**src/rtl/psum_accumulate_buffer.sv**
```systemverilog
// psum_accumulate_buffer: PE-side partial-sum join/accumulate stage.
// Joins local and router psums (saturating) and queues results for the router.
module psum_accumulate_buffer #(
    parameter int DATA_WIDTH = 20,
    parameter int FIFO_DEPTH = 4
) (
    input  logic                              clk_i,
    input  logic                              rst_i,
    input  logic [1:0]                        acc_mode_i,
    input  logic [DATA_WIDTH-1:0]             data_local_i,
    input  logic                              enable_local_i,
    output logic                              ready_local_o,
    input  logic [DATA_WIDTH-1:0]             data_psum_i,
    input  logic                              enable_psum_i,
    output logic                              ready_psum_o,
    output logic [DATA_WIDTH-1:0]             data_o,
    output logic                              enable_o,
    input  logic                              ready_i,
    output logic [$clog2(FIFO_DEPTH):0]       fifo_count_o,
    output logic                              sat_flag_o,
    input  logic                              clear_sat_i
);

    localparam int PW = (FIFO_DEPTH > 1) ? $clog2(FIFO_DEPTH) : 1;
    localparam int CW = $clog2(FIFO_DEPTH) + 1;

    typedef enum logic [1:0] {
        MODE_LOCAL = 2'd0,
        MODE_JOIN  = 2'd1,
        MODE_PSUM  = 2'd2,
        MODE_HOLD  = 2'd3
    } acc_mode_e;

    logic [DATA_WIDTH-1:0] r_mem [FIFO_DEPTH];
    logic [PW-1:0]         r_wr_ptr;
    logic [PW-1:0]         r_rd_ptr;
    logic [CW-1:0]         r_count;
    logic                  r_sat;

    acc_mode_e             w_mode;
    logic                  w_full;
    logic                  w_empty;
    logic                  w_push;
    logic                  w_pop;
    logic                  w_ovf;
    logic [DATA_WIDTH:0]   w_sum;
    logic [DATA_WIDTH-1:0] w_sat_val;
    logic [DATA_WIDTH-1:0] w_wr_data;

    assign w_mode  = acc_mode_e'(acc_mode_i);
    assign w_full  = (r_count == CW'(FIFO_DEPTH));
    assign w_empty = (r_count == '0);

    // Sign-extended sum one bit wider; overflow when the top two bits differ.
    assign w_sum = {data_local_i[DATA_WIDTH-1], data_local_i}
                 + {data_psum_i[DATA_WIDTH-1], data_psum_i};
    assign w_ovf = w_sum[DATA_WIDTH] ^ w_sum[DATA_WIDTH-1];

    // Clamp the wide sum to the signed range of the data width.
    always_comb begin
        w_sat_val = w_sum[DATA_WIDTH-1:0];
        if (w_ovf) begin
            if (w_sum[DATA_WIDTH]) begin
                w_sat_val = {1'b1, {(DATA_WIDTH-1){1'b0}}};
            end else begin
                w_sat_val = {1'b0, {(DATA_WIDTH-1){1'b1}}};
            end
        end
    end

    // Input readies from registered count, mode and the partner enable.
    always_comb begin
        ready_local_o = 1'b0;
        ready_psum_o  = 1'b0;
        if (!rst_i) begin
            case (w_mode)
                MODE_LOCAL: begin
                    ready_local_o = !w_full;
                end
                MODE_JOIN: begin
                    ready_local_o = !w_full && enable_psum_i;
                    ready_psum_o  = !w_full && enable_local_i;
                end
                MODE_PSUM: begin
                    ready_psum_o = !w_full;
                end
                default: begin
                    ready_local_o = 1'b0;
                    ready_psum_o  = 1'b0;
                end
            endcase
        end
    end

    // Accept decision and the word that gets written for it.
    always_comb begin
        w_push    = 1'b0;
        w_wr_data = data_local_i;
        case (w_mode)
            MODE_LOCAL: begin
                w_push    = enable_local_i && ready_local_o;
                w_wr_data = data_local_i;
            end
            MODE_JOIN: begin
                w_push    = enable_local_i && ready_local_o;
                w_wr_data = w_sat_val;
            end
            MODE_PSUM: begin
                w_push    = enable_psum_i && ready_psum_o;
                w_wr_data = data_psum_i;
            end
            default: begin
                w_push    = 1'b0;
                w_wr_data = data_local_i;
            end
        endcase
    end

    assign w_pop = !w_empty && ready_i;

    // Storage array; contents are only observable while counted valid.
    always_ff @(posedge clk_i) begin
        if (w_push) begin
            r_mem[r_wr_ptr] <= w_wr_data;
        end
    end

    // Pointers and occupancy; pointers wrap naturally at the depth.
    always_ff @(posedge clk_i or posedge rst_i) begin
        if (rst_i) begin
            r_wr_ptr <= '0;
            r_rd_ptr <= '0;
            r_count  <= '0;
        end else begin
            if (w_push) begin
                r_wr_ptr <= r_wr_ptr + PW'(1);
            end
            if (w_pop) begin
                r_rd_ptr <= r_rd_ptr + PW'(1);
            end
            case ({w_push, w_pop})
                2'b10:   r_count <= r_count + CW'(1);
                2'b01:   r_count <= r_count - CW'(1);
                default: r_count <= r_count;
            endcase
        end
    end

    // Sticky saturation flag; a new clamp wins over a clear.
    always_ff @(posedge clk_i or posedge rst_i) begin
        if (rst_i) begin
            r_sat <= 1'b0;
        end else if (w_push && (w_mode == MODE_JOIN) && w_ovf) begin
            r_sat <= 1'b1;
        end else if (clear_sat_i) begin
            r_sat <= 1'b0;
        end
    end

    assign enable_o     = !w_empty;
    assign data_o       = w_empty ? '0 : r_mem[r_rd_ptr];
    assign fifo_count_o = r_count;
    assign sat_flag_o   = r_sat;

endmodule
```
**config.mk**
```make
export PLATFORM = ihp-sg13g2
export DESIGN_NAME = psum_accumulate_buffer
export DESIGN_NICKNAME = d
export VERILOG_FILES = /design/src/rtl/psum_accumulate_buffer.sv
export SDC_FILE = /design/constraint.sdc
export NUM_CORES = 1
export LEC_CHECK = 0
export BUFFER_PORTS_ARGS = -buffer_cell sg13g2_buf_4
export CORE_ASPECT_RATIO = 0.7
export CORE_MARGIN = 25
export CORE_UTILIZATION = 50
export CTS_BUF_LIST = sg13g2_buf_2
export DETAILED_ROUTE_END_ITERATION = 8
export PLACE_DENSITY_LB_ADDON = 0.3
export SYNTH_ARGS = -nofsm -noshare
export SYNTH_HDL_FRONTEND = slang
export SYNTH_SLANG_ARGS = --single-unit
```
**constraint.sdc**
```tcl
create_clock -name clk_i -period 4.44 [get_ports clk_i]
set_input_delay 0.666 -clock clk_i [delete_from_list [all_inputs] [get_ports clk_i]]
set_output_delay 0.666 -clock clk_i [all_outputs]
set_load 0.005 [all_outputs]
```
==> results.cfg, run 1 <==
[layout]
area_growth_pct = 14.6
antenna_cells = 0
nNetsFinal = 927
final_common_cell = dfrbpq_1
final_cell_mix = dfrbpq_1 (88), nor2_1 (81), tiehi (80)
final_cells = 885
drive_above_1_share = 0.121

[worst_setup_path]
crit_type = in2reg
cp-start-kind = primary input
endpoint_kind = register
r2r_cells = 10
cp-startpoint = data_psum_i[9]
crit_end = r_mem[2][8]
r2r-start = fifo_count_o[0]
crit_required_ns = 4.65
timing.reg2reg.setup_slack_ns = 2.44
r2r_end = r_mem[1][7]
worstPathArrival_ns = 2.79
path_max_fanout = 8

[sta]
skew_ns = 0.00867
worstMarginPinSlew_ns = 0.696
period_share = 0.582
drv_fanout = 1
finalSetupTns_ns = 0
finalSetupViolCount = 0
finalHoldViolations = 0
timing.fmax_ghz = 0.387
fin_crit_ns = 2.58
rsz0062_at_grt = false
slew-limit-headroom = 0.722
report.final.slew_viol_count = 0

[logic_synthesis]
yosys.area_share.simple = 0.208
yosys.area_share.xor_xnor = 0.0487
ys_seq_area_frac = 0.391
yosys_warnings = 1
synth_area_um2 = 11000
synth.avg_cell_area_um2 = 15.1
synth_comb_area_leader = simple AND/OR/NAND/NOR gates
ys_ff_latch = 88
synth_compound_area_frac = 0.177
syn_inst = 732
ys.flop_type = dfrbpq_1
synth.area.mux_share = 0.110
yosysUniqueCellTypes = 35

[grt]
antenna_found_initial = 0
grt_usage = 0.0775
grt_pass1_wl_um = 36700
grt_pass1_vias = 5664
grt_max_degree = 17
grt-ovfl-total = 0

[clock_network]
cts_buffer_depth = 2
cts_resized = 0
cts_tree = done
postCtsSetupRepairBufs = 0
ctsHoldBuffers = 0
cts_root_buffer = buf_2
htreeDepth = 4
clk_latency_ns = 0.34
numCtsBuffers = 17
cts_sinks = 88
clk_pin_slew_ns = 0.07

[routing]
routed_wl_um = 23000
route.detailed.drc = 0
ant_nets = 0
drt_iter0_markers = 365
viasPerCell = 6.35
num_vias = 5623
wl_per_cell_um = 26.0
dr.pass1.iters = 4

[pwr]
peakVddDrop_mv = 2.67
totalPowerFinal_w = 0.00309
power.density_nw_per_um2 = 245
p_leak_nw = 616

[die]
dieHeight_um = 174
start_util = 0.515
die-width_um = 228
coreArea_um2 = 21400
io_pins = 75
fp-row-count = 32
n_tap_cell = 0
dieArea_um2 = 39700

[run_status]
status = finished with violations
failed_checks = fanout limit

[flow_run]
maxCapViolCount = 0

[worst_hold_path]
min_path_type = reg2reg

[place]
port-buffer-count = 74
routabilityCongestion = 0.507
dpl.hpwl_um = 18700
dpl.cell_count = 860
## where the power goes
group / total, W / switching (W) / internal, W
sequential: 0.00172 / 0.000156 / 0.00157
clock: 0.000251 / 0.000170 / 0.0000802
combinational: 0.00112 / 0.000468 / 0.000652
## synth_stat cells (3+ instances only)
cell      count  area share
dfrbpq_1     88        0.39
nor2_1       81       0.053
nand2_1      69       0.045
a21oi_1      67       0.055
o21ai_1      66       0.054
buf_1        59       0.039
xnor2_1      27       0.036
a22oi_1      26       0.026
inv_1        24       0.012
nor2b_1      24       0.020
mux2_1       23       0.038
mux4_1       20       0.069
nand2b_1     18       0.015
nand3_1      17       0.014
a21o_1       14       0.016
nor3_1       13       0.011
a221oi_1     11       0.014
xor2_1       10       0.013
a21oi_2       9       0.012
and3_1        9       0.010
nand4_1       9      0.0089
or2_1         9      0.0074
and2_1        7      0.0058
buf_2         6      0.0049
nor4_1        5      0.0049
buf_4         4      0.0053
or3_1         4      0.0046
and4_1        3      0.0039
## kinds of logic (layout without fill, tap and decap cells)
kind of cell	after synthesis	after routing
XOR/XNOR	37	37
multiplexers	45	45
buffers and inverters	96	170
AND/OR/NAND/NOR	272	272
other	1	80
flip-flops	88	88
AO/OA/AOI/OAI	193	193
## per-layer routing
layer   GRT usage  wire [um]
Metal2      0.192      12000
Metal3      0.124      10200
Metal4   0.000658        791
Metal5          0          0
## area by class of cell
cell class,count,area [um2]
timing repair buffer,119,1400
sequential,88,4310
clock buffer,17,154
fill,1162,8780
inverter,26,145
clock inverter,8,43.5
tie,80,581
multi-input combinational,547,6010
## sequential cells by signal, summed over array words and instances, names as in the netlist
name,count
r_wr_ptr,2
r_rd_ptr,2
r_mem,80
sat_flag_o,1
fifo_count_o,3
## through the flow
| step | setup slack, ns | instance area (um2) | utilization | hold WS [ns] |
|---|---|---|---|---|
| floorplan | 2.28 | 11600 | - | 0.262 |
| global placement | 1.69 | 12400 | 0.581 | 0.271 |
| detailed placement | 1.56 | 12400 | 0.581 | 0.276 |
| CTS | 1.85 | 12600 | 0.590 | 0.295 |
| global route | 1.71 | 12600 | 0.590 | 0.312 |
| finish | 1.86 | 12600 | 0.590 | 0.291 |
## worst min path at each step
stage,start,to,slack (ns),cells past startpoint
2_1_floorplan,r_mem[0][18],r_mem[0][18],0.26,2
3_3_place_gp,r_mem[1][18],r_mem[1][18],0.27,2
3_5_place_dp,r_mem[1][19],r_mem[1][19],0.28,2
4_1_cts,r_mem[1][19],r_mem[1][19],0.30,2
5_1_grt,r_mem[3][9],r_mem[3][9],0.31,2
6_report,r_mem[1][19],r_mem[1][19],0.29,2
## worst max-delay path: stages
cell	delay, ns
buf_4	0.08
xor2_1	0.28
and3_1	0.22
nand3b_1	0.10
a21oi_2	0.18
o21ai_1	0.12
a221oi_1	0.48
buf_1	0.32
a21oi_1	0.20
o21ai_1	0.12
(Power assumes the default switching activity.)
==> inputs of run 2 (changes only) <==
--- a/config.mk
+++ b/config.mk
@@ -5,6 +5,7 @@
 export SDC_FILE = /design/constraint.sdc
 export NUM_CORES = 1
 export LEC_CHECK = 0
+export ABC_AREA = 1
 export BUFFER_PORTS_ARGS = -buffer_cell sg13g2_buf_4
 export CORE_ASPECT_RATIO = 0.7
 export CORE_MARGIN = 25
==> constraint.sdc (replaced) <==
create_clock -name clk_i -period 2.3 [get_ports clk_i]
set_input_delay 0.345 -clock clk_i [delete_from_list [all_inputs] [get_ports clk_i]]
set_output_delay 0.345 -clock clk_i [all_outputs]
set_load 0.005 [all_outputs]
==> run 2 against run 1 <==
The flow still finishes with violations (fanout limit). Critical path depth is 20 higher. Clock skew is 0.0010 ns higher. Hold slack lost 0.15 ns. Final area fell by 0.17%. Routed wire length down 5.2%. First-iteration DRC count shrank 35%. Die area shrank 2.9%. Synthesized area decreased by 3.8%. Critical endpoint is now r_mem[3][18].
==> results.cfg, run 2 <==
[run_status]
status = finished with violations
failed_checks = fanout limit

[routing]
ant_nets = 0
dr.pass1.iters = 4
route.detailed.drc = 0
routed_wl_um = 21800
num_vias = 5409
viasPerCell = 5.23
wl_per_cell_um = 21.1
drt_iter0_markers = 237

[worst_setup_path]
endpoint_kind = register
path_max_fanout = 6
crit_type = in2reg
crit_required_ns = 2.52
timing.reg2reg.setup_slack_ns = 0.29
max_stage_delay_ns = 0.15
cp-start-kind = primary input
critPathMostFrequentCell = nand2_2
critPathSlowestCell = nand3_1
worstPathArrival_ns = 2.37

[layout]
largest_register_ffs = 80
regMostFlops = r_mem
final_common_cell = nand2_1
final_cells = 1034
num-fill-cells = 1160
nNetsFinal = 1076
final_cell_mix = nand2_1 (312), dfrbpq_1 (88), tiehi (80)
fin_area_um2 = 12600
drive_above_1_share = 0.170
antenna_cells = 0
area_growth_pct = 19.0

[die]
dieArea_um2 = 38500
n_tap_cell = 0
start_util = 0.523
die-width_um = 224
dieHeight_um = 172
io_pins = 75
fp-row-count = 31
coreArea_um2 = 20300

[place]
placed_area_um2 = 12400
routabilityCongestion = 0.548
port-buffer-count = 74
dpl.hpwl_um = 17600
dpl.cell_count = 1008

[sta]
drv_fanout = 1
finalSetupTns_ns = 0
worstMarginPinSlew_ns = 0.640
skew_ns = 0.00970
timing.fmax_ghz = 0.465
finalSetupViolCount = 0
report.final.slew_viol_count = 0
fin_crit_ns = 2.15
slew-limit-headroom = 0.745
period_share = 0.936
finalHoldViolations = 0

[logic_synthesis]
synth_area_um2 = 10600
ys.flop_type = dfrbpq_1
synth.largest_area_cell = dfrbpq_1
yosys_warnings = 1
synthTopCellsByCount = nand2_1 (312), dfrbpq_1 (88), nand2_2 (59), inv_1 (53), a21oi_1 (51)
synthTopCellsByArea = dfrbpq_1 (41%), nand2_1 (21%), nand2_2 (6.1%)
synth.avg_cell_area_um2 = 13.1
syn_inst = 812
ys_seq_area_frac = 0.406
ys_ff_latch = 88
synth_top_area_share = 0.406
yosysUniqueCellTypes = 28
yosysMostFrequentCell = nand2_1

[clock_network]
cts_sinks = 88
cts_root_buffer = buf_2
numCtsBuffers = 17
clk_latency_ns = 0.34
clk_pin_slew_ns = 0.07
htreeDepth = 4
cts_buffer_depth = 2
cts_tree = done
ctsHoldBuffers = 0

[grt]
grt_usage = 0.0768
antenna_found_initial = 0
grt_pass1_vias = 5694
grt-ovfl-total = 0
grt_max_degree = 17
grt_pass1_wl_um = 34700

[flow_run]
maxCapViolCount = 0

[pwr]
power.density_nw_per_um2 = 478
totalPowerFinal_w = 0.00603
p_leak_nw = 532
peakVddDrop_mv = 34.9

[worst_hold_path]
min_path_type = in2reg
==> run 2: layout make-up <==
| type | instances | area, um2 | share of cell area |
|---|---|---|---|
| multi-input combinational | 628 | 5430 | 0.430 |
| sequential | 88 | 4310 | 0.341 |
| timing repair buffer | 156 | 1770 | 0.140 |
| tie | 80 | 581 | 0.0460 |
| inverter | 57 | 332 | 0.0263 |
| clock buffer | 17 | 154 | 0.0122 |
| clock inverter | 8 | 43.5 | 0.00345 |
==> run 2: kinds of logic (layout without fill, tap and decap cells) <==
family / count (synthesis) / count (layout) / synth area share
muxes: 2 / 2 / 0.00342
buffers and inverters: 95 / 238 / 0.0810
other: 1 / 80 / 0.000684
DFF: 88 / 88 / 0.406
xor gates and xnor gates: 22 / 22 / 0.0301
AOI/OAI and AO/OA: 104 / 104 / 0.0926
and+or+nand+nor: 500 / 500 / 0.386
==> run 2: layer usage <==
layer   track usage  wire, um
Metal4            0       240
Metal3        0.146     11400
Metal2        0.163     10100
Metal5            0        17
==> run 2: path summary, 6_finish.rpt <==
check / end / startpoint / cells after the start
hold reg to reg: r_mem[0][15] / r_mem[0][15] / 2
setup / recovery: r_mem[3][18] / data_psum_i[0] / 30
setup reg to reg: r_mem[1][1] / fifo_count_o[0] / 14
max in group asynchronous: r_wr_ptr[1] / rst_i / 2
hold / removal: sat_flag_o / clear_sat_i / 2
min in group asynchronous: r_rd_ptr[0] / rst_i / 2
==> run 2: critical path, delay by kind of cell <==
family	cells	cell delay, ns
and+or+nand+nor	27	1.71
buffers and inverters	2	0.20
AOI/OAI and AO/OA	1	0.14
==> run 2: where the power goes <==
group | internal, W | switching, W | total, W
sequential | 0.00303 | 0.000248 | 0.00328
clock | 0.000155 | 0.000332 | 0.000487
combinational | 0.00109 | 0.00118 | 0.00226
total | 0.00427 | 0.00176 | 0.00603
==> run 2: through the flow <==
| stage | setup WS, ns | util | hold slack, ns |
|---|---|---|---|
| 5_1_grt | -0.0298 | 0.622 | 0.0877 |
| 6_report | 0.148 | 0.622 | 0.142 |
| 2_1_floorplan | 0.153 | - | 0.268 |
| 3_3_place_gp | -0.0947 | 0.612 | 0.279 |
| 3_5_place_dp | -0.156 | 0.612 | 0.283 |
| 4_1_cts | 0.196 | 0.621 | 0.125 |
==> run 2: what timing repair did <==
action | 4_1_cts | 5_1_grt
setup buffers | 0 | 1
endpoints found under the hold margin | 0 | 0
gates resized for setup | 0 | 1
endpoints found under the setup margin | 0 | 3
==> inputs of run 3 (changes only) <==
--- a/config.mk
+++ b/config.mk
@@ -7,7 +7,6 @@
 export LEC_CHECK = 0
 export ABC_AREA = 1
 export BUFFER_PORTS_ARGS = -buffer_cell sg13g2_buf_4
-export CORE_ASPECT_RATIO = 0.7
 export CORE_MARGIN = 25
 export CORE_UTILIZATION = 50
 export CTS_BUF_LIST = sg13g2_buf_2
==> run 3 against run 2 <==
Global-route usage decreased by 0.21 points. Largest cell class unchanged. Final area up 0.82%. Largest power group unchanged. The flow still finishes with violations (fanout limit). Die area decreased by 0.61%.
==> results.cfg, run 3 (synthesized netlist as in run 2, its figures left out) <==
[sta]
finalHoldViolations = 0
worstMarginPinSlew_ns = 0.781
report.final.slew_viol_count = 0
finalSetupViolCount = 0
whs_ns = 0.136
timing.fmax_ghz = 0.470
period_share = 0.925
skew_ns = 0.0109
fin_crit_ns = 2.13
slew-limit-headroom = 0.688
drv_fanout = 1

[clock_network]
cts_sinks = 88
cts_root_buffer = buf_2
ctsHoldBuffers = 0
cts_buffer_depth = 2
clk_pin_slew_ns = 0.07
cts_tree = done
htreeDepth = 4
clk_latency_ns = 0.35
numCtsBuffers = 17

[pwr]
power_frac_clock = 0.080
seqPwrFrac = 0.546
p_switching_w = 0.00171
power_frac_comb = 0.373
p_leak_nw = 565
peakVddDrop_mv = 8.98
swShare = 0.286
cellInternalPower_w = 0.00428
power.density_nw_per_um2 = 471

[routing]
drt_iter0_markers = 254
viasPerCell = 5.21
dr.pass1.iters = 4
num_vias = 5412
ant_nets = 0
route.detailed.drc = 0
wl_per_cell_um = 20.3
routed_wl_um = 21100

[die]
die-width_um = 196
dieArea_um2 = 38300
io_pins = 75
fp-row-count = 38
start_util = 0.510
n_tap_cell = 0
dieHeight_um = 196
coreArea_um2 = 20800

[worst_setup_path]
cp-start-kind = primary input
path_max_fanout = 8
max_stage_delay_ns = 0.14
worstPathArrival_ns = 2.36
crit_type = in2reg
critPathMostFrequentCell = nand2_2
endpoint_kind = register
crit_required_ns = 2.53
critPathSlowestCell = o21ai_1

[grt]
grt-ovfl-total = 0
antenna_found_initial = 0
grt_pass1_vias = 5566
grt_usage = 0.0748
grt_pass1_wl_um = 33900
grt_max_degree = 17

[flow_run]
maxCapViolCount = 0

[layout]
area_growth_pct = 19.9
num-fill-cells = 1168
final_cells = 1039
antenna_cells = 0
largest_register_ffs = 80
seqCellArea_um2 = 4310
multi_input_comb_area_um2 = 5470
drive_above_1_share = 0.182
final_common_cell = nand2_1
nNetsFinal = 1081
final_cell_mix = nand2_1 (302), dfrbpq_1 (88), tiehi (80)
regMostFlops = r_mem

[place]
dpl.hpwl_um = 16900
routabilityCongestion = 0.526
port-buffer-count = 74
dpl.cell_count = 1008

[worst_hold_path]
min_path_type = in2reg

[run_status]
status = finished with violations
failed_checks = fanout limit
[run 3: per-layer routing]
layer | global-route usage | wire [um] | vias up
Metal5 | 0 | 18 | -
Metal4 | 0.000228 | 296 | 7
Metal3 | 0.127 | 9860 | 78
Metal2 | 0.176 | 10900 | 2355
Metal1 | - | - | 2972
[run 3: final cells by class]
type / count / share of cell area
clock buffers: 17 / 0.0121
clock inverters: 8 / 0.00342
inverters: 57 / 0.0261
multi-input cells: 628 / 0.430
flip-flops and latches: 88 / 0.339
tie cells: 80 / 0.0456
repair buffers: 161 / 0.144
[run 3: critical path: cells and delay by family]
family                 cells  cell delay (ns)
AOI/OAI and AO/OA          1             0.14
and+or+nand+nor           27             1.72
buffers and inverters      2             0.16
[run 3: metrics by stage]
step | power [W] | util | area (um2) | setup slack (ns) | setup TNS [ns]
after floorplan | 0.00460 | - | 11200 | 0.153 | 0
after global placement | 0.00549 | 0.596 | 12400 | -0.151 | -4.75
after detailed placement | 0.00554 | 0.596 | 12400 | -0.202 | -11.97
after CTS | 0.00601 | 0.605 | 12600 | 0.166 | 0
after global routing | 0.00638 | 0.611 | 12700 | -0.0254 | -0.215
final | 0.00599 | 0.611 | 12700 | 0.172 | 0
[run 3: repair_timing]
action / 4_1_cts / 5_1_grt
setup buffers: 0 / 6
setup endpoints to repair: 0 / 51
gates resized for setup: 0 / 15
[run 3: power groups by stage]
| stage | clock network (W) | registers [W] | logic (W) |
|---|---|---|---|
| finish | 0.000481 | 0.00328 | 0.00224 |
| global route | 0.000548 | 0.00332 | 0.00251 |
| CTS | 0.000491 | 0.00328 | 0.00224 |
| detailed placement | 0 | 0.00332 | 0.00222 |
| global placement | 0 | 0.00330 | 0.00219 |
| floorplan | 0 | 0.00324 | 0.00137 |
[run 3: path summary, 6_finish.rpt]
check	slack, ns	cells after the start	endpoint	from
setup / recovery	0.17	30	r_mem[0][6]	data_local_i[0]
hold / removal	0.14	2	sat_flag_o	clear_sat_i
setup reg to reg	0.36	14	r_mem[3][2]	fifo_count_o[0]
hold reg to reg	0.30	2	r_mem[1][2]	r_mem[1][2]
max in group asynchronous	1.88	2	r_wr_ptr[1]	rst_i
min in group asynchronous	0.39	2	sat_flag_o	rst_i
